--- config.mk ---
export PLATFORM = asap7
export DESIGN_NAME = imem_loader
export DESIGN_NICKNAME = d
export VERILOG_FILES = /design/src/rtl/imem_pkg.sv /design/src/rtl/imem_loader.sv
export SDC_FILE = /design/constraint.sdc
export NUM_CORES = 1
export LEC_CHECK = 0
export BUFFER_PORTS_ARGS = -buffer_cell BUFx4_ASAP7_75t_R
export CORE_ASPECT_RATIO = 1.5
export CORE_MARGIN = 1.2
export CORE_UTILIZATION = 58
export CORNER = BC
export CTS_CLUSTER_SIZE = 20
export DETAILED_ROUTE_END_ITERATION = 8
export HOLD_SLACK_MARGIN = 2.0
export PLACE_DENSITY = 0.82
export SLEW_MARGIN = 25
export SYNTH_ARGS = -nofsm -noshare
export SYNTH_HDL_FRONTEND = slang
export SYNTH_SLANG_ARGS = --single-unit
--- constraint.sdc ---
# times in ps, capacitances in fF
create_clock -name clk -period 230 [get_ports clk]
set_clock_uncertainty 20 [all_clocks]
set_input_delay 23 -clock clk [delete_from_list [all_inputs] [get_ports clk]]
set_output_delay 23 -clock clk [all_outputs]
set_load 10 [all_outputs]
--- src/rtl/imem_pkg.sv ---
// rtl/imem_pkg.sv - shared loader states and instruction-memory geometry
package imem_pkg;

  typedef enum logic [2:0] {
    IDLE,
    LEN_HI,
    LEN_LO,
    LOAD,
    CSUM,
    DONE,
    ERR
  } state_t;

  localparam int IMEM_DEPTH_BYTES = 1024;
  localparam int INSTR_BYTES      = 4;

endpackage

--- src/rtl/imem_loader.sv ---
// rtl/imem_loader.sv - length-prefixed byte stream to instruction RAM writer
// Optional trailing XOR checksum byte: IMEM_LOADER_CSUM_EN
module imem_loader
  import imem_pkg::*;
#(
  parameter int ADDR_WIDTH = 10,
  parameter int BASE_ADDR  = 0
) (
  input  logic        clk,
  input  logic        rst,
  input  logic        start,
  input  logic        in_valid,
  input  logic [7:0]  in_data,
  output logic        in_ready,
  output logic        mem_we,
  output logic [31:0] mem_addr,
  output logic [7:0]  mem_wdata,
  output logic        cpu_rst_hold,
  output logic        done,
  output logic        err
);

  localparam int SUM_W = ((ADDR_WIDTH > 16) ? ADDR_WIDTH : 16) + 1;
  localparam logic [SUM_W-1:0] LIMIT = SUM_W'(1) << ADDR_WIDTH;

`ifdef IMEM_LOADER_CSUM_EN
  localparam state_t PAYLOAD_END = CSUM;
`else
  localparam state_t PAYLOAD_END = DONE;
`endif

  state_t state, state_nx;

  logic [7:0]            len_hi;
  logic [15:0]           remaining;
  logic [ADDR_WIDTH-1:0] wr_ptr;
  logic [15:0]           len_word;
  logic [SUM_W-1:0]      frame_end;
  logic                  xfer;
  logic                  launch;

  assign len_word  = {len_hi, in_data};
  // Widened sum so a frame running past the top of memory cannot wrap.
  assign frame_end = SUM_W'(BASE_ADDR) + SUM_W'(len_word);
  assign xfer      = in_valid && in_ready;
  assign launch    = start && (state == IDLE || state == DONE || state == ERR);

  assign in_ready     = (state == LEN_HI) || (state == LEN_LO) ||
                        (state == LOAD)   || (state == CSUM);
  assign done         = (state == DONE);
  assign err          = (state == ERR);
  assign cpu_rst_hold = (state != DONE);

  always_ff @(posedge clk or posedge rst) begin
    if (rst) state <= IDLE;
    else     state <= state_nx;
  end

`ifdef IMEM_LOADER_CSUM_EN
  logic [7:0] csum;
`endif

  always_comb begin
    state_nx = state;
    case (state)
      IDLE, DONE, ERR: if (start) state_nx = LEN_HI;
      LEN_HI:          if (xfer) state_nx = LEN_LO;
      LEN_LO: begin
        if (xfer) begin
          if (len_word == 16'd0)      state_nx = PAYLOAD_END;
          else if (frame_end > LIMIT) state_nx = ERR;
          else                        state_nx = LOAD;
        end
      end
      LOAD:            if (xfer && remaining == 16'd1) state_nx = PAYLOAD_END;
`ifdef IMEM_LOADER_CSUM_EN
      CSUM:            if (xfer) state_nx = (in_data == csum) ? DONE : ERR;
`endif
      default:         state_nx = IDLE;
    endcase
  end

  always_ff @(posedge clk or posedge rst) begin
    if (rst) begin
      len_hi    <= 8'd0;
      remaining <= 16'd0;
      wr_ptr    <= ADDR_WIDTH'(BASE_ADDR);
      mem_we    <= 1'b0;
      mem_addr  <= 32'd0;
      mem_wdata <= 8'd0;
    end else begin
      mem_we <= 1'b0;
      if (launch) wr_ptr <= ADDR_WIDTH'(BASE_ADDR);
      if (state == LEN_HI && xfer) len_hi <= in_data;
      if (state == LEN_LO && xfer) remaining <= len_word;
      if (state == LOAD && xfer) begin
        mem_we    <= 1'b1;
        mem_addr  <= 32'(wr_ptr);
        mem_wdata <= in_data;
        wr_ptr    <= wr_ptr + 1'b1;
        remaining <= remaining - 16'd1;
      end
    end
  end

`ifdef IMEM_LOADER_CSUM_EN
  always_ff @(posedge clk or posedge rst) begin
    if (rst)                        csum <= 8'd0;
    else if (launch)                csum <= 8'd0;
    else if (state == LOAD && xfer) csum <= csum ^ in_data;
  end
`endif

endmodule
--- asap7_excerpts/config.mk ---
# Excerpt of asap7/config.mk
# A value set with ?= is a default, which the design's own settings replace.
export DONT_USE_CELLS          = *x1p*_ASAP7* *xp*_ASAP7*
export DONT_USE_CELLS          += SDF* ICG*
export IO_PLACER_H             ?= M4
export IO_PLACER_V             ?= M5
export PLACE_DENSITY ?= 0.60
export MIN_ROUTING_LAYER       ?= M2
export MIN_CLK_ROUTING_LAYER   ?= M4
export MAX_ROUTING_LAYER       ?= M7
--- asap7_excerpts/tech.lef ---
# Excerpt of asap7/lef/asap7_tech_1x_201209.lef
LAYER M1
  TYPE ROUTING ;
  DIRECTION VERTICAL ;
  PITCH 0.036 ;
  WIDTH 0.018 ;
END M1
LAYER M2
  TYPE ROUTING ;
  DIRECTION HORIZONTAL ;
  WIDTH 0.018 ;
  PITCH 0.045 0.036 ;
END M2
LAYER M3
  TYPE ROUTING ;
  DIRECTION VERTICAL ;
  PITCH 0.036 ;
  WIDTH 0.018 ;
END M3
LAYER M4
  TYPE ROUTING ;
  DIRECTION HORIZONTAL ;
  PITCH 0.048 ;
  WIDTH 0.024 ;
END M4
LAYER M5
  TYPE ROUTING ;
  DIRECTION VERTICAL ;
  PITCH 0.048 ;
  WIDTH 0.024 ;
END M5
LAYER M6
  TYPE ROUTING ;
  DIRECTION HORIZONTAL ;
  PITCH 0.064 ;
  WIDTH 0.032 ;
END M6
LAYER M7
  TYPE ROUTING ;
  DIRECTION VERTICAL ;
  PITCH 0.064 ;
  WIDTH 0.032 ;
  TYPE ROUTING ;
  DIRECTION VERTICAL ;
END M7
# Excerpt of asap7/lef/asap7sc7p5t_28_R_1x_220121a.lef
SITE asap7sc7p5t
  CLASS CORE ;
  SIZE 0.054 BY 0.270 ;
END asap7sc7p5t
--- asap7_excerpts/setRC.tcl ---
# Excerpt of asap7/setRC.tcl
# kohm/um and fF/um, for estimates until the routed wires are extracted.
set_layer_rc -layer M2 -resistance 4.62311E-02 -capacitance 1.84542E-01
set_layer_rc -layer M3 -resistance 3.63251E-02 -capacitance 1.53955E-01
set_layer_rc -layer M4 -resistance 2.03083E-02 -capacitance 1.89434E-01
set_layer_rc -layer M5 -resistance 1.93005E-02 -capacitance 1.71593E-01
set_layer_rc -layer M6 -resistance 1.18619E-02 -capacitance 1.76146E-01
set_layer_rc -layer M7 -resistance 1.25311E-02 -capacitance 1.47030E-01
set_wire_rc -signal -resistance 3.23151E-02 -capacitance 1.73323E-01
set_wire_rc -clock -resistance 5.13971E-02 -capacitance 1.44549E-01
--- asap7_excerpts/cells.lib ---
/* An excerpt, not the whole library; the values are those that the flow read. It holds, for a
   selection of cell families, the type with the most total area after synthesis of run 1. Some
   cells of the worst setup path after synthesis of run 1 are included. Some of that path's arcs
   have their delay table, with only the index points near the path's slews and loads. The other
   tables are samples, cut to their first index points. Units and nominal conditions, the same in
   each file, are given once. Other cells, attributes and tables are omitted. */
/* asap7/lib/NLDM/asap7sc7p5t_INVBUF_RVT_FF_nldm_220122.lib.gz */
library (asap7sc7p5t_INVBUF_RVT_FF_nldm_211120) {
  delay_model : table_lookup;
  capacitive_load_unit (1,ff);
  leakage_power_unit : "1pW";
  time_unit : "1ps";
  voltage_unit : "1V";
  nom_temperature : 0;
  nom_voltage : 0.77;
  operating_conditions (PVT_0P77V_0C) {
    process : 1;
    temperature : 0;
    voltage : 0.77;
  }
  lu_table_template (delay_template_7x7_x1) {
    variable_1 : input_net_transition;
    variable_2 : total_output_net_capacitance;
  }
  cell (BUFx2_ASAP7_75t_R) {
    area : 0.0729;
    pin (Y) {
      direction : output;
      function : "A";
      max_capacitance : 92.16;
      timing () {
        related_pin : "A";
        timing_sense : positive_unate;
        timing_type : combinational;
        cell_fall (delay_template_7x7_x1) {
          index_1 ("5, 10, 20, 40");
          index_2 ("5.76, 11.52");
          values ( \
            "19.421, 26.363", \
            "21.0313, 27.9712", \
            "24.1683, 31.066", \
            "29.1814, 36.1697" \
          );
        }
      }
    }
    pin (A) {
      direction : input;
      capacitance : 0.577042;
      rise_capacitance : 0.577042;
      fall_capacitance : 0.576706;
    }
  }
  cell (INVx1_ASAP7_75t_R) {
    area : 0.04374;
    pin (Y) {
      direction : output;
      function : "!A";
      max_capacitance : 46.08;
      timing () {
        related_pin : "A";
        timing_sense : negative_unate;
        timing_type : combinational;
        cell_rise (delay_template_7x7_x1) {
          index_1 ("40, 80");
          index_2 ("5.76, 11.52, 23.04");
          values ( \
            "30.6086, 45.8807, 76.0423", \
            "41.2033, 59.6935, 89.9615" \
          );
        }
      }
    }
    pin (A) {
      direction : input;
      capacitance : 0.683716;
      rise_capacitance : 0.683678;
      fall_capacitance : 0.683716;
    }
  }
}
/* asap7/lib/NLDM/asap7sc7p5t_OA_RVT_FF_nldm_211120.lib.gz */
library (asap7sc7p5t_OA_RVT_FF_nldm_211120) {
  cell (OA21x2_ASAP7_75t_R) {
    area : 0.10206;
    leakage_power () {
      value : 118.393;
    }
    pin (Y) {
      direction : output;
      function : "(A1 * B) + (A2 * B)";
      max_capacitance : 92.16;
    }
    pin (A1) {
      direction : input;
      capacitance : 0.618357;
      rise_capacitance : 0.61012;
      fall_capacitance : 0.618357;
    }
    pin (A2) {
      direction : input;
      capacitance : 0.64849;
      rise_capacitance : 0.64849;
      fall_capacitance : 0.648421;
    }
    pin (B) {
      direction : input;
      capacitance : 0.636321;
      rise_capacitance : 0.636321;
      fall_capacitance : 0.629252;
    }
  }
}
/* asap7/lib/NLDM/asap7sc7p5t_SIMPLE_RVT_FF_nldm_211120.lib.gz */
library (asap7sc7p5t_SIMPLE_RVT_FF_nldm_250407) {
  lu_table_template (delay_template_7x7) {
    variable_1 : input_net_transition;
    variable_2 : total_output_net_capacitance;
  }
  cell (NAND2x1_ASAP7_75t_R) {
    area : 0.08748;
    cell_leakage_power : 73.0228;
    leakage_power () {
      value : 73.0228;
    }
    pin (Y) {
      direction : output;
      function : "(!A) + (!B)";
      max_capacitance : 46.08;
    }
    pin (A) {
      direction : input;
      capacitance : 1.07898;
      rise_capacitance : 1.07898;
      fall_capacitance : 1.04531;
    }
    pin (B) {
      direction : input;
      capacitance : 1.08055;
      rise_capacitance : 1.07894;
      fall_capacitance : 1.08055;
    }
  }
  cell (OR3x1_ASAP7_75t_R) {
    area : 0.08748;
    pin (Y) {
      direction : output;
      function : "(A) + (B) + (C)";
      max_capacitance : 46.08;
      timing () {
        related_pin : "B";
        timing_sense : positive_unate;
        timing_type : combinational;
        cell_fall (delay_template_7x7) {
          index_1 ("10, 20, 40");
          index_2 ("5.76, 11.52");
          values ( \
            "34.4821, 48.1633", \
            "36.6892, 50.3726", \
            "40.5594, 54.3197" \
          );
        }
      }
    }
    pin (A) {
      direction : input;
      capacitance : 0.653695;
      rise_capacitance : 0.653695;
      fall_capacitance : 0.652467;
    }
    pin (B) {
      direction : input;
      capacitance : 0.613187;
      rise_capacitance : 0.60146;
      fall_capacitance : 0.613187;
    }
    pin (C) {
      direction : input;
      capacitance : 0.646268;
      rise_capacitance : 0.633163;
      fall_capacitance : 0.646268;
    }
  }
}
/* asap7/lib/NLDM/asap7sc7p5t_SEQ_RVT_FF_nldm_220123.lib */
library (asap7sc7p5t_SEQ_RVT_FF_nldm_220123) {
  lu_table_template (delay_template_7x7) {
    variable_1 : input_net_transition;
    variable_2 : total_output_net_capacitance;
  }
  power_lut_template (passive_power_template_7x1) {
    variable_1 : input_transition_time;
  }
  cell (DFFASRHQNx1_ASAP7_75t_R) {
    area : 0.37908;
    leakage_power () {
      value : 190.671;
    }
    pin (QN) {
      direction : output;
      function : "IQN";
      max_capacitance : 46.08;
      timing () {
        related_pin : "CLK";
        timing_sense : non_unate;
        timing_type : rising_edge;
        cell_fall (delay_template_7x7) {
          index_1 ("5, 10, 20");
          index_2 ("0.72, 1.44, 2.88");
          values ( \
            "36.5224, 40.4407, 46.7566", \
            "38.0546, 41.9779, 48.2945", \
            "40.8568, 44.7739, 51.0991" \
          );
        }
      }
    }
    pin (CLK) {
      direction : input;
      capacitance : 0.503152;
      rise_capacitance : 0.503152;
      fall_capacitance : 0.502958;
      internal_power () {
        when : "(!D * !RESETN * !SETN * !QN)";
        rise_power (passive_power_template_7x1) {
          index_1 ("5, 10");
          values ( \
            "0.3345, 0.32966" \
          );
        }
      }
    }
    pin (D) {
      direction : input;
      capacitance : 0.623429;
      rise_capacitance : 0.623429;
      fall_capacitance : 0.620511;
    }
    pin (RESETN) {
      direction : input;
      capacitance : 0.802909;
      rise_capacitance : 0.802909;
      fall_capacitance : 0.800303;
    }
    pin (SETN) {
      direction : input;
      capacitance : 1.16446;
      rise_capacitance : 1.16211;
      fall_capacitance : 1.16446;
    }
    ff (IQN,IQNN) {
      clear : "!SETN";
      clocked_on : "CLK";
      next_state : "!D";
      preset : "!RESETN";
    }
  }
}
Yosys cells after proc, flatten, opt, wreduce, memory -nomap -nowiden
Cells that the tools add are included.

Bits in registers: 56. Bits of input ports: 12. Output and inout port bits: 45. Logic and storage cells: 51.

Add/sub/neg operators: 2. Order comparisons: 1. Equal/unequal tests: 12. Muxes and demuxes: 12. Reductions and logical operators: 17.

Operator list (number): $mux 16 (2); $mux 10 (2); $mux 3 (6); $eq 16x1->1 const B (1); $gt 16x11->1 const B (1); $logic_not 16->1 (1); $sub 16x1->16 const B (1); $pmux 3 s4 (1); $add 10x1->10 const B (1); $eq 3x3->1 const B (3); $eq 3x2->1 const B (2); $logic_and 1x1->1 (6); $ne 2x2->1 const B (3); $logic_or 1x1->1 (5); $reduce_and 4->1 (1); $reduce_bool 2->1 (2); $eq 3x1->1 const B (1); $logic_not 3->1 (1); $ne 3x3->1 const B (1); $reduce_or 3->1 (1); $ne 2x1->1 const B (1); $mux 1 (1).

Logic depth before layout (Yosys ltp)
Gate-level depths: netlist of run 1.

Depth after elaboration: 8. Mapped depth: 9.

Least setup slack after synthesis of run 1
Ideal clock, no wire load.

Path kind: reg-to-output. Start point: reg state[0]. End point: out done. Arrival: 186.4 ps. Required time: 187.0 ps. Setup slack: 0.6 ps. Cell stages (with the launch flop): 5. Buffers on the path: 2. Cell sequence: DFFASRHQNx1 -> BUFx2 -> BUFx2 -> OR3x1 -> INVx1.

Cells in the longest elaborated chain, start to end: 1.

Ends and longest elaborated chain: from (decl) (RTL line imem_loader.sv:32) `state_t state, state_nx;`; from (signal assigned) (RTL line imem_loader.sv:56) `else state <= state_nx;`; $eq 3x3->1 (RTL line imem_loader.sv:50) `assign done = (state == DONE);`; to (decl) (RTL line imem_loader.sv:19) `output logic done,`.

No other way between the ends.

Final worst setup path of run 1
Start point: reg state[0]. End point: out in_ready.

Cells in the longest elaborated chain, start to end: 4. Elaborated cells between the ends (all ways): 7. Classes of those cells: eq/ne (4); reduce/logical (3).

Ends and longest elaborated chain: $eq 3x1->1 or $eq 3x2->1 (tied branches) (RTL line imem_loader.sv:48) `assign in_ready = (state == LEN_HI) || (state == LEN_LO) ||`; $logic_or 1x1->1 (2 in a row) (RTL line imem_loader.sv:48); $logic_or 1x1->1 (*) (RTL line imem_loader.sv:49) `(state == LOAD) || (state == CSUM);`; to (decl) (RTL line imem_loader.sv:14) `output logic in_ready,`.

Mark *: on every way between the ends. The rest lies on a longest branch, timed or not.

The excerpt's cells in the synthesized netlist of run 1
Instances and area: DFFASRHQNx1 (number 56, area of all instances 21.228 µm²); OA21x2 (number 38, area of all instances 3.878 µm²); NAND2x1 (number 38, area of all instances 3.324 µm²); BUFx2 (number 36, area of all instances 2.624 µm²); INVx1 (number 39, area of all instances 1.706 µm²); OR3x1 (number 10, area of all instances 0.875 µm²); other types (31) (number 133, area of all instances 14.128 µm²); all cells (number 350, area of all instances 47.764 µm²).

Cell delays on the worst setup path before layout of run 1
Ideal clock, no wire load.

Path kind: reg-to-output. Clock arrival at the launching flip-flop: 0.0 ps.

Arcs: DFFASRHQNx1 (timing arc CLK to QN, edges rise to fall, input slew 0.0 ps, output load 2.19 fF, arc delay 42.2 ps); BUFx2 (timing arc A to Y, edges fall to fall, input slew 23.1 ps, output load 6.01 fF, arc delay 25.2 ps); BUFx2 (timing arc A to Y, edges fall to fall, input slew 18.1 ps, output load 6.14 fF, arc delay 24.0 ps); OR3x1 (timing arc B to Y, edges fall to fall, input slew 18.3 ps, output load 10.68 fF, arc delay 48.0 ps); INVx1 (timing arc A to Y, edges fall to rise, input slew 55.7 ps, output load 10.00 fF, arc delay 46.9 ps).

Arrival: 186.4 ps. Required time: 187.0 ps. Setup slack: 0.6 ps.

==> impl_metrics.py, run 1 <==
metrics = {
    "yosys": {
        "netlist_area_sq_um": 47.8,
        "ys_types": 37,
        "synth-seq-cells": 56,
        "yosysWarningCount": 1,
        "synthCells": 350,
        "postSynthAreaPerCell_sq_um": 0.136,
        "synthFlopType": "DFFASRHQNx1",
        "seq_area_frac_synth": 0.444,
        "async_flop_share": 1.00,
    },
    "route": {
        "viasPerCell": 6.25,
        "wirelength_microns": 929,
        "vias": 3463,
        "firstDrtPassIters": 3,
        "drtIter0Drc": 24,
        "drtAntennaViolNets": 0,
        "drc": 0,
        "routedWlPerCell_microns": 1.68,
    },
    "global_route": {
        "grt_pass1_wl_mm": 1.52,
        "track_usage": 0.0880,
        "grt_pass1_vias": 3310,
        "grt_max_degree": 57,
        "grt_overflow": 0,
    },
    "worst_setup_path": {
        "worst_setup_path_end_kind": "output pin",
        "path_class": "reg2out",
        "path_max_fanout": 11,
        "rr_startpoint": "state[0]",
        "start_kind": "register",
        "cp-startpoint": "state[0]",
        "crit_required_ps": 187,
        "arrival_ps": 182,
    },
    "power": {
        "intPower_uw": 573,
        "total_switching_power_uw": 354,
        "leakagePower_nw": 31.6,
        "p_seq_frac": 0.424,
        "swShare": 0.382,
        "power_frac_comb": 0.352,
        "max-vdd-ir-drop_uv": 4760,
        "power_density_nw_per_um2": 15900,
        "clkPwrFrac": 0.223,
    },
    "finish": {
        "diodes": 0,
        "final_area_sq_um": 58.5,
        "layout_common_cells": "56 x DFFASRHQNx1, 56 x TIEHIx1, 39 x INVx1, 39 x BUFx4",
        "fin_nets": 485,
        "area_delta_synth_final_pct": 22.5,
        "fin_cells": 554,
        "drive_gt1_frac": 0.319,
    },
    "timing": {
        "finalCritPeriodShare": 0.980,
        "whs_ps": 3.02,
        "min_period_ps": 225,
        "report.final.slew_viol_count": 0,
        "maxSlewHeadroom": 0.590,
        "worst_slew_pin_slew_ps": 131,
        "setup_viol": 0,
        "finalHoldViolCount": 0,
        "fmax_mhz": 4440,
    },
    "die": {
        "rows": 40,
        "coreArea_sq_um": 79.3,
        "die_area_sq_um": 133,
        "die_h_microns": 13.5,
        "die_x_microns": 9.81,
        "start_util": 0.602,
        "boundaryPins": 57,
    },
    "placement": {
        "place_congestion": 0.528,
        "place_area_sq_um": 55.4,
        "portBuffers": 34,
        "place.detailed.hpwl_microns": 674,
        "dp.cells": 517,
    },
    "clock_tree": {
        "cts_tree": "done",
        "cts_sinks": 56,
        "clockBufferDepth": 2,
        "clockRootBuffer": "BUFx4",
        "h-tree-depth": 2,
        "cts_buffers": 5,
        "clk_pin_slew_ps": 23,
        "clk_latency_ps": 45,
    },
    "run_status": {
        "status": "complete, no violations",
    },
    "worst_hold_path": {
        "hp-class": "in2reg",
        "hp-start": "in_data[4]",
    },
    "run": {
        "drv_cap": 0,
    },
}
==> repair_timing <==
action                                  CTS  global route
resized for setup                         0             0
setup buffers                             2             1
gates cloned                              0             1
hold buffers                             24             1
endpoints found under the setup margin    3             1
endpoints found under the hold margin    59             1
==> final timing paths <==
path	depth (start not counted)	to	slack [ps]
max	4	in_ready	5
min	5	remaining[4]	3
max reg2reg	6	wr_ptr[6]	9
min reg2reg	1	wr_ptr[8]	23
max in group asynchronous	4	mem_addr[0]	150
min in group asynchronous	4	mem_addr[8]	5
==> synth_stat cells, drive strengths merged, types with 2 or more instances <==
cell type,number,area share
DFFASRHQN,56,0.44
BUF,44,0.073
INV,41,0.039
NAND2,38,0.070
OA21,38,0.081
AO21,27,0.049
AND3,14,0.026
AOI21,14,0.034
OR3,12,0.023
OAI21,10,0.024
AND4,9,0.019
AO32,7,0.017
OR4,7,0.016
AND2,6,0.011
OAI22,6,0.018
AO22,4,0.011
OR2,3,0.0055
AOI22,2,0.0061
NOR2,2,0.0049
OA211,2,0.0049
==> flip-flops by register name, summed over array words and instances (netlist names) <==
register,count
wr_ptr,10
mem_addr,10
mem_wdata,8
remaining,16
state,3
mem_we,1
len_hi,8
==> critical path, stage by stage (launching register included) <==
cell         delay (ps)
DFFASRHQNx1          52
BUFx6f               20
AND2x2               16
XNOR2x2              24
BUFx4                25
==> per-layer routing <==
| layer | track usage | vias to the layer above | wire (microns) |
|---|---|---|---|
| M7 | 0 | - | 0 |
| M6 | 0 | 0 | 0 |
| M5 | 0.0313 | 0 | 39 |
| M4 | 0.0202 | 46 | 67 |
| M3 | 0.207 | 189 | 531 |
| M2 | 0.167 | 1893 | 291 |
| M1 | - | 1335 | - |
==> stage by stage <==
step	setup WS, ps	util	power (mW)	setup TNS (ps)
floorplan	0.581	-	0.659	0
finish	4.66	0.738	0.928	0
global placement	20.6	0.698	0.716	0
CTS	3.40	0.735	0.927	0
detailed placement	19.1	0.698	0.719	0
global route	-0.763	0.738	0.953	-0.763
==> logic make-up after synthesis <==
group,synth area share
compound gates,0.255
xor+xnor,0.00672
buf+inv,0.112
flops,0.444
other cells,0.00183
simple gates,0.181
==> final cells by class <==
| class | instances | area [sq um] |
|---|---|---|
| Tap cell | 80 | 2.33 |
| Clock buffer | 6 | 0.744 |
| Inverter | 41 | 1.87 |
| Fill cell | 438 | 20.8 |
| Multi-Input combinational cell | 207 | 21.1 |
| Timing Repair Buffer | 84 | 7.64 |
| Sequential cell | 56 | 21.2 |
| Clock inverter | 2 | 0.160 |
| Tie cell | 78 | 3.41 |
==> power groups by stage <==
| stage | sequential (mW) | combinational [mW] | clock, mW |
|---|---|---|---|
| floorplan | 0.407 | 0.253 | 0 |
| global placement | 0.402 | 0.314 | 0 |
| detailed placement | 0.402 | 0.317 | 0 |
| CTS | 0.393 | 0.325 | 0.209 |
| global route | 0.396 | 0.338 | 0.219 |
| finish | 0.394 | 0.327 | 0.207 |
Note: power is estimated with default switching activity, not from simulation.
==> inputs of run 2 (changes only) <==
--- a/config.mk
+++ b/config.mk
@@ -14,6 +14,8 @@
 export DETAILED_ROUTE_END_ITERATION = 8
 export HOLD_SLACK_MARGIN = 2.0
 export PLACE_DENSITY = 0.82
+export REMOVE_ABC_BUFFERS = 1
+export SKIP_CTS_REPAIR_TIMING = 1
 export SLEW_MARGIN = 25
 export SYNTH_ARGS = -nofsm -noshare
 export SYNTH_HDL_FRONTEND = slang
==> run 2 against run 1 <==
Against the previous run:
- flip-flop and latch count stayed put
- utilization hardly changed
- combinational power hardly changed
- worst setup slack worse by 0.17 ps
- register-to-register slack worse by 3 ps
- total power is 0.27% lower
- largest cell class unchanged
==> impl_metrics.py, run 2 (synthesized netlist as in run 1, its figures left out) <==
metrics = {
    "run_status": {
        "status": "complete, no violations",
    },
    "timing": {
        "finalCritPeriodShare": 0.980,
        "worst_slew_pin_slew_ps": 114,
        "whs_ps": 3.00,
        "setup_viol": 0,
        "maxSlewHeadroom": 0.643,
        "report.final.slew_viol_count": 0,
        "fmax_mhz": 4430,
        "min_period_ps": 226,
        "finalHoldViolCount": 0,
    },
    "run": {
        "drv_cap": 0,
    },
    "die": {
        "start_util": 0.602,
        "rows": 40,
        "die_area_sq_um": 133,
        "die_x_microns": 9.81,
        "coreArea_sq_um": 79.3,
        "die_h_microns": 13.5,
        "boundaryPins": 57,
    },
    "clock_tree": {
        "clk_pin_slew_ps": 24,
        "h-tree-depth": 2,
        "clockBufferDepth": 2,
        "cts_sinks": 56,
        "clockRootBuffer": "BUFx4",
        "clk_latency_ps": 46,
        "cts_buffers": 5,
        "cts_tree": "done",
    },
    "finish": {
        "area_delta_synth_final_pct": 22.4,
        "layout_common_cells": "56 x DFFASRHQNx1, 56 x TIEHIx1, 39 x INVx1, 39 x BUFx4",
        "diodes": 0,
        "drive_gt1_frac": 0.319,
        "final_util": 0.737,
        "largest_register_ffs": 16,
        "fin_nets": 485,
        "largest-register": "remaining",
        "top_regs": "remaining: 16 flops, mem_addr: 10 flops, wr_ptr: 10 flops",
        "fill_cells": 427,
    },
    "worst_setup_path": {
        "arrival_ps": 183,
        "crit_required_ps": 187,
        "max_stage_delay_ps": 52,
        "crit_chain": "BUFx6f, OR3x1, INVx1, BUFx4",
        "critical-path-slowest-cell": "DFFASRHQNx1",
        "start_kind": "register",
        "path_class": "reg2out",
        "worst_setup_path_end_kind": "output pin",
        "path_max_fanout": 34,
        "cp-startpoint": "state[0]",
        "rr_startpoint": "state[2]",
    },
    "placement": {
        "place_congestion": 0.551,
        "portBuffers": 34,
        "place.detailed.hpwl_microns": 681,
    },
    "route": {
        "routedLengthm2_microns": 293,
        "vias": 3519,
        "firstDrtPassIters": 4,
        "wl_m3_microns": 549,
        "routedWlPerCell_microns": 1.70,
        "viasPerCell": 6.35,
        "route.m4.wl_microns": 70,
        "drc": 0,
        "drtAntennaViolNets": 0,
        "wirelength_microns": 940,
        "drtIter0Drc": 73,
    },
    "power": {
        "max-vdd-ir-drop_uv": 5950,
        "leakagePower_nw": 31.5,
        "power_density_nw_per_um2": 15800,
    },
    "global_route": {
        "track_usage": 0.0840,
        "grt_pass1_vias": 3206,
        "grt_overflow": 0,
        "grt_max_degree": 35,
        "grt_pass1_wl_mm": 1.47,
    },
    "worst_hold_path": {
        "hp-start": "in_data[4]",
        "hp-class": "in2reg",
    },
}
-- run 2: worst max-delay path, delay by kind of cell (launching register included) --
| family | cells | cell delay (ps) |
|---|---|---|
| flops | 1 | 52 |
| simple gates | 1 | 27 |
| buf+inv | 3 | 55 |
-- run 2: where the power goes --
group / switching [mW] / internal, mW
sequential: 0.0374 / 0.357
combinational: 0.196 / 0.128
clock: 0.116 / 0.0899
total: 0.349 / 0.576
-- run 2: path summary, 6_finish.rpt --
path | endpoint | slack (ps) | depth (start not counted)
worst max-delay path | done | 4 | 4
worst min-delay path | remaining[4] | 3 | 5
worst max register to register | remaining[15] | 6 | 6
worst min register to register | wr_ptr[8] | 24 | 1
max in group asynchronous | mem_addr[0] | 116 | 5
min in group asynchronous | remaining[15] | 11 | 4
-- run 2: area by class of cell --
class,count,area (sq um),share of cell area
clock inverter,1,0.0729,0.00125
sequential,56,21.2,0.363
multi-input combinational,207,21.1,0.361
tie,78,3.41,0.0584
timing repair buffer,84,7.63,0.130
clock buffer,7,0.816,0.0140
tap,80,2.33,0.0399
inverter,41,1.87,0.0319
-- run 2: routing by layer --
| layer | share of wire | global-route usage |
|---|---|---|
| M7 | 0 | 0 |
| M6 | 0 | 0 |
| M5 | 0.029 | 0.0218 |
| M4 | 0.074 | 0.0232 |
| M3 | 0.58 | 0.201 |
| M2 | 0.31 | 0.159 |
-- run 2: per-stage QoR --
step           setup WS [ps]  cells  total power, mW  setup TNS [ps]  cell area (sq um)
2_1_floorplan           -123    382            0.642           -3627               47.6
3_3_place_gp            16.6    517            0.715               0               55.4
3_5_place_dp            13.3    517            0.719               0               55.4
4_1_cts                 2.77    525            0.916               0               56.3
5_1_grt               -0.859    554            0.949          -0.859               58.5
6_report                4.50    554            0.925               0               58.5
==> inputs of run 3 (changes only) <==
--- a/config.mk
+++ b/config.mk
@@ -5,15 +5,16 @@
 export SDC_FILE = /design/constraint.sdc
 export NUM_CORES = 1
 export LEC_CHECK = 0
+export ABC_AREA = 1
 export BUFFER_PORTS_ARGS = -buffer_cell BUFx4_ASAP7_75t_R
 export CORE_ASPECT_RATIO = 1.5
 export CORE_MARGIN = 1.2
-export CORE_UTILIZATION = 58
+export CORE_UTILIZATION = 60
 export CORNER = BC
 export CTS_CLUSTER_SIZE = 20
 export DETAILED_ROUTE_END_ITERATION = 8
 export HOLD_SLACK_MARGIN = 2.0
-export PLACE_DENSITY = 0.82
+export PLACE_DENSITY = 0.84
 export REMOVE_ABC_BUFFERS = 1
 export SKIP_CTS_REPAIR_TIMING = 1
 export SLEW_MARGIN = 25
==> constraint.sdc (replaced) <==
# times in ps, capacitances in fF
create_clock -name clk -period 275 [get_ports clk]
set_clock_uncertainty 20 [all_clocks]
set_input_delay 27.5 -clock clk [delete_from_list [all_inputs] [get_ports clk]]
set_output_delay 27.5 -clock clk [all_outputs]
set_load 10 [all_outputs]
==> run 3 against run 2 <==
Against the previous run:
- count of clock-buffer cells in the layout did not move
- largest power group is now combinational cells
- critical endpoint is now cpu_rst_hold
- worst setup slack improved by 21 ps
- sequential power rose by 51%
- synthesized area rose by 6.7%
- critical path type unchanged
==> impl_metrics.py, run 3 <==
metrics = {
    "clock_tree": {
        "cts_buffers": 5,
        "h-tree-depth": 2,
        "clk_pin_slew_ps": 22,
        "clk_latency_ps": 45,
        "clockBufferDepth": 2,
        "clockRootBuffer": "BUFx4",
        "cts_sinks": 56,
        "cts_tree": "done",
    },
    "worst_setup_path": {
        "worst_setup_path_end_kind": "output pin",
        "arrival_ps": 202,
        "crit_required_ps": 228,
        "start_kind": "register",
        "path_class": "reg2out",
        "path_max_fanout": 12,
    },
    "finish": {
        "diodes": 0,
        "largest_register_ffs": 16,
        "fin_nets": 514,
        "area_delta_synth_final_pct": 18.8,
        "drive_gt1_frac": 0.227,
        "layout_commonest_cell": "INVx1",
        "largest-register": "remaining",
        "fin_cells": 584,
        "fill_cells": 440,
        "top_regs": "remaining: 16 flops, mem_addr: 10 flops, wr_ptr: 10 flops",
        "layout_common_cells": "57 x INVx1, 56 x DFFASRHQNx1, 56 x TIEHIx1",
    },
    "yosys": {
        "synth_top_area_share": 0.417,
        "async_flop_share": 1.00,
        "synth-seq-cells": 56,
        "synthTopCellsByArea": "DFFASRHQNx1 42%, NOR2x1 7.7%, AO21x1 6.9%",
        "synthCells": 391,
        "yosysWarningCount": 1,
        "netlist_area_sq_um": 50.9,
        "seq_area_frac_synth": 0.417,
        "synth_most_common_cell": "INVx1",
        "synthFlopType": "DFFASRHQNx1",
        "postSynthAreaPerCell_sq_um": 0.130,
        "synth_top_area_cell": "DFFASRHQNx1",
        "ys_types": 29,
        "ys_top_cells_by_count": "57 x INVx1, 56 x DFFASRHQNx1, 45 x NOR2x1",
    },
    "power": {
        "leakagePower_nw": 28.8,
        "power_density_nw_per_um2": 29000,
        "max-vdd-ir-drop_uv": 10700,
    },
    "timing": {
        "finalCritPeriodShare": 0.907,
        "maxSlewHeadroom": 0.653,
        "whs_ps": 5.07,
        "report.final.slew_viol_count": 0,
        "setup_tns_ps": 0,
        "finalHoldViolCount": 0,
        "min_period_ps": 249,
        "worst_slew_pin_slew_ps": 111,
        "grt_setup_unrepaired": "no",
        "setup_viol": 0,
        "fmax_mhz": 4010,
    },
    "die": {
        "boundaryPins": 57,
        "die_x_microns": 9.92,
        "coreArea_sq_um": 82.5,
        "die_h_microns": 13.7,
        "rows": 41,
        "start_util": 0.618,
        "die_area_sq_um": 136,
    },
    "route": {
        "wirelength_microns": 974,
        "wl_m3_microns": 565,
        "drc": 0,
        "viasPerCell": 6.15,
        "route.m4.wl_microns": 65,
        "vias": 3589,
        "firstDrtPassIters": 4,
        "drtAntennaViolNets": 0,
        "drtIter0Drc": 40,
        "routedWlPerCell_microns": 1.67,
        "routedLengthm2_microns": 307,
    },
    "placement": {
        "place_congestion": 0.571,
        "place.detailed.hpwl_microns": 737,
        "portBuffers": 34,
        "dp.cells": 557,
    },
    "run_status": {
        "status": "complete, no violations",
    },
    "global_route": {
        "grt_overflow": 0,
        "grt_pass1_wl_mm": 1.55,
        "grt_max_degree": 51,
        "grt_pass1_vias": 3378,
        "track_usage": 0.0864,
    },
    "worst_hold_path": {
        "hp-class": "in2reg",
    },
    "run": {
        "drv_cap": 0,
    },
}
-- run 3: cell types whose count changed after synthesis, sizes merged, moves of 4 or more --
cell   change
AND2       +5
AND3       -4
AND4       -5
AO21      +13
AO32       -7
BUF       -10
INV       +19
NOR2      +46
OA21      -22
OAI21     +17
OR3       -10
OR4        -5
-- run 3: final cells by class --
type,instances,area (sq um),area share
flip-flops and latches,56,21.2,0.351
multi-input cells,239,24.3,0.401
tie cells,78,3.41,0.0564
well taps,82,2.39,0.0395
clock buffers,7,0.816,0.0135
inverters,60,2.71,0.0448
repair buffers,62,5.69,0.0940
-- run 3: worst paths after layout --
path                                  start       endpoint  slack [ps]  cells after the start
worst min-delay path             in_data[3]   mem_wdata[3]           5                      4
worst max-delay path               state[0]   cpu_rst_hold          26                      5
worst max register to register     state[2]   remaining[6]          29                      9
worst min register to register  mem_addr[0]    mem_addr[0]          20                      1
max in group asynchronous               rst  remaining[15]         150                      5
min in group asynchronous               rst   mem_wdata[2]          15                      4
-- run 3: cells by family (layout without fill, tap and decap cells) --
group,count (synthesis),after routing,share of synthesized area
AO/OA/AOI/OAI,107,107,0.224
XOR/XNOR,6,6,0.0189
buffers and inverters,94,129,0.105
flip-flops,56,56,0.417
other,2,78,0.00172
AND/OR/NAND/NOR,126,126,0.234
-- run 3: layer usage --
| layer | up-vias | GRT usage | share of wire |
|---|---|---|---|
| M1 | 1368 | - | - |
| M2 | 1993 | 0.166 | 0.32 |
| M3 | 185 | 0.203 | 0.58 |
| M4 | 43 | 0.0193 | 0.067 |
| M5 | 0 | 0.0271 | 0.036 |
| M6 | 0 | 0 | 0 |
| M7 | - | 0 | 0 |
-- run 3: worst max-delay path, stage by stage (launching register included) --
cell	delay, ps
DFFASRHQNx1	59
INVx1	15
BUFx3	26
AND3x1	24
INVx1	6
BUFx4	25
-- run 3: stage by stage --
| stage | instance area, sq um | worst slack (ps) | utilization | power (mW) |
|---|---|---|---|---|
| 5_1_grt | 60.5 | 12.0 | 0.734 | 1.81 |
| 2_1_floorplan | 51.6 | -51.8 | - | 1.39 |
| 6_report | 60.5 | 25.6 | 0.734 | 1.76 |
| 3_5_place_dp | 58.2 | 29.4 | 0.706 | 1.59 |
| 4_1_cts | 59.1 | 24.7 | 0.716 | 1.75 |
| 3_3_place_gp | 58.2 | 33.9 | 0.706 | 1.57 |
-- run 3: power breakdown --
group	switching, mW	internal (mW)
Clock	0.0939	0.0733
Combinational	0.616	0.378
Sequential	0.136	0.459
Total	0.846	0.911
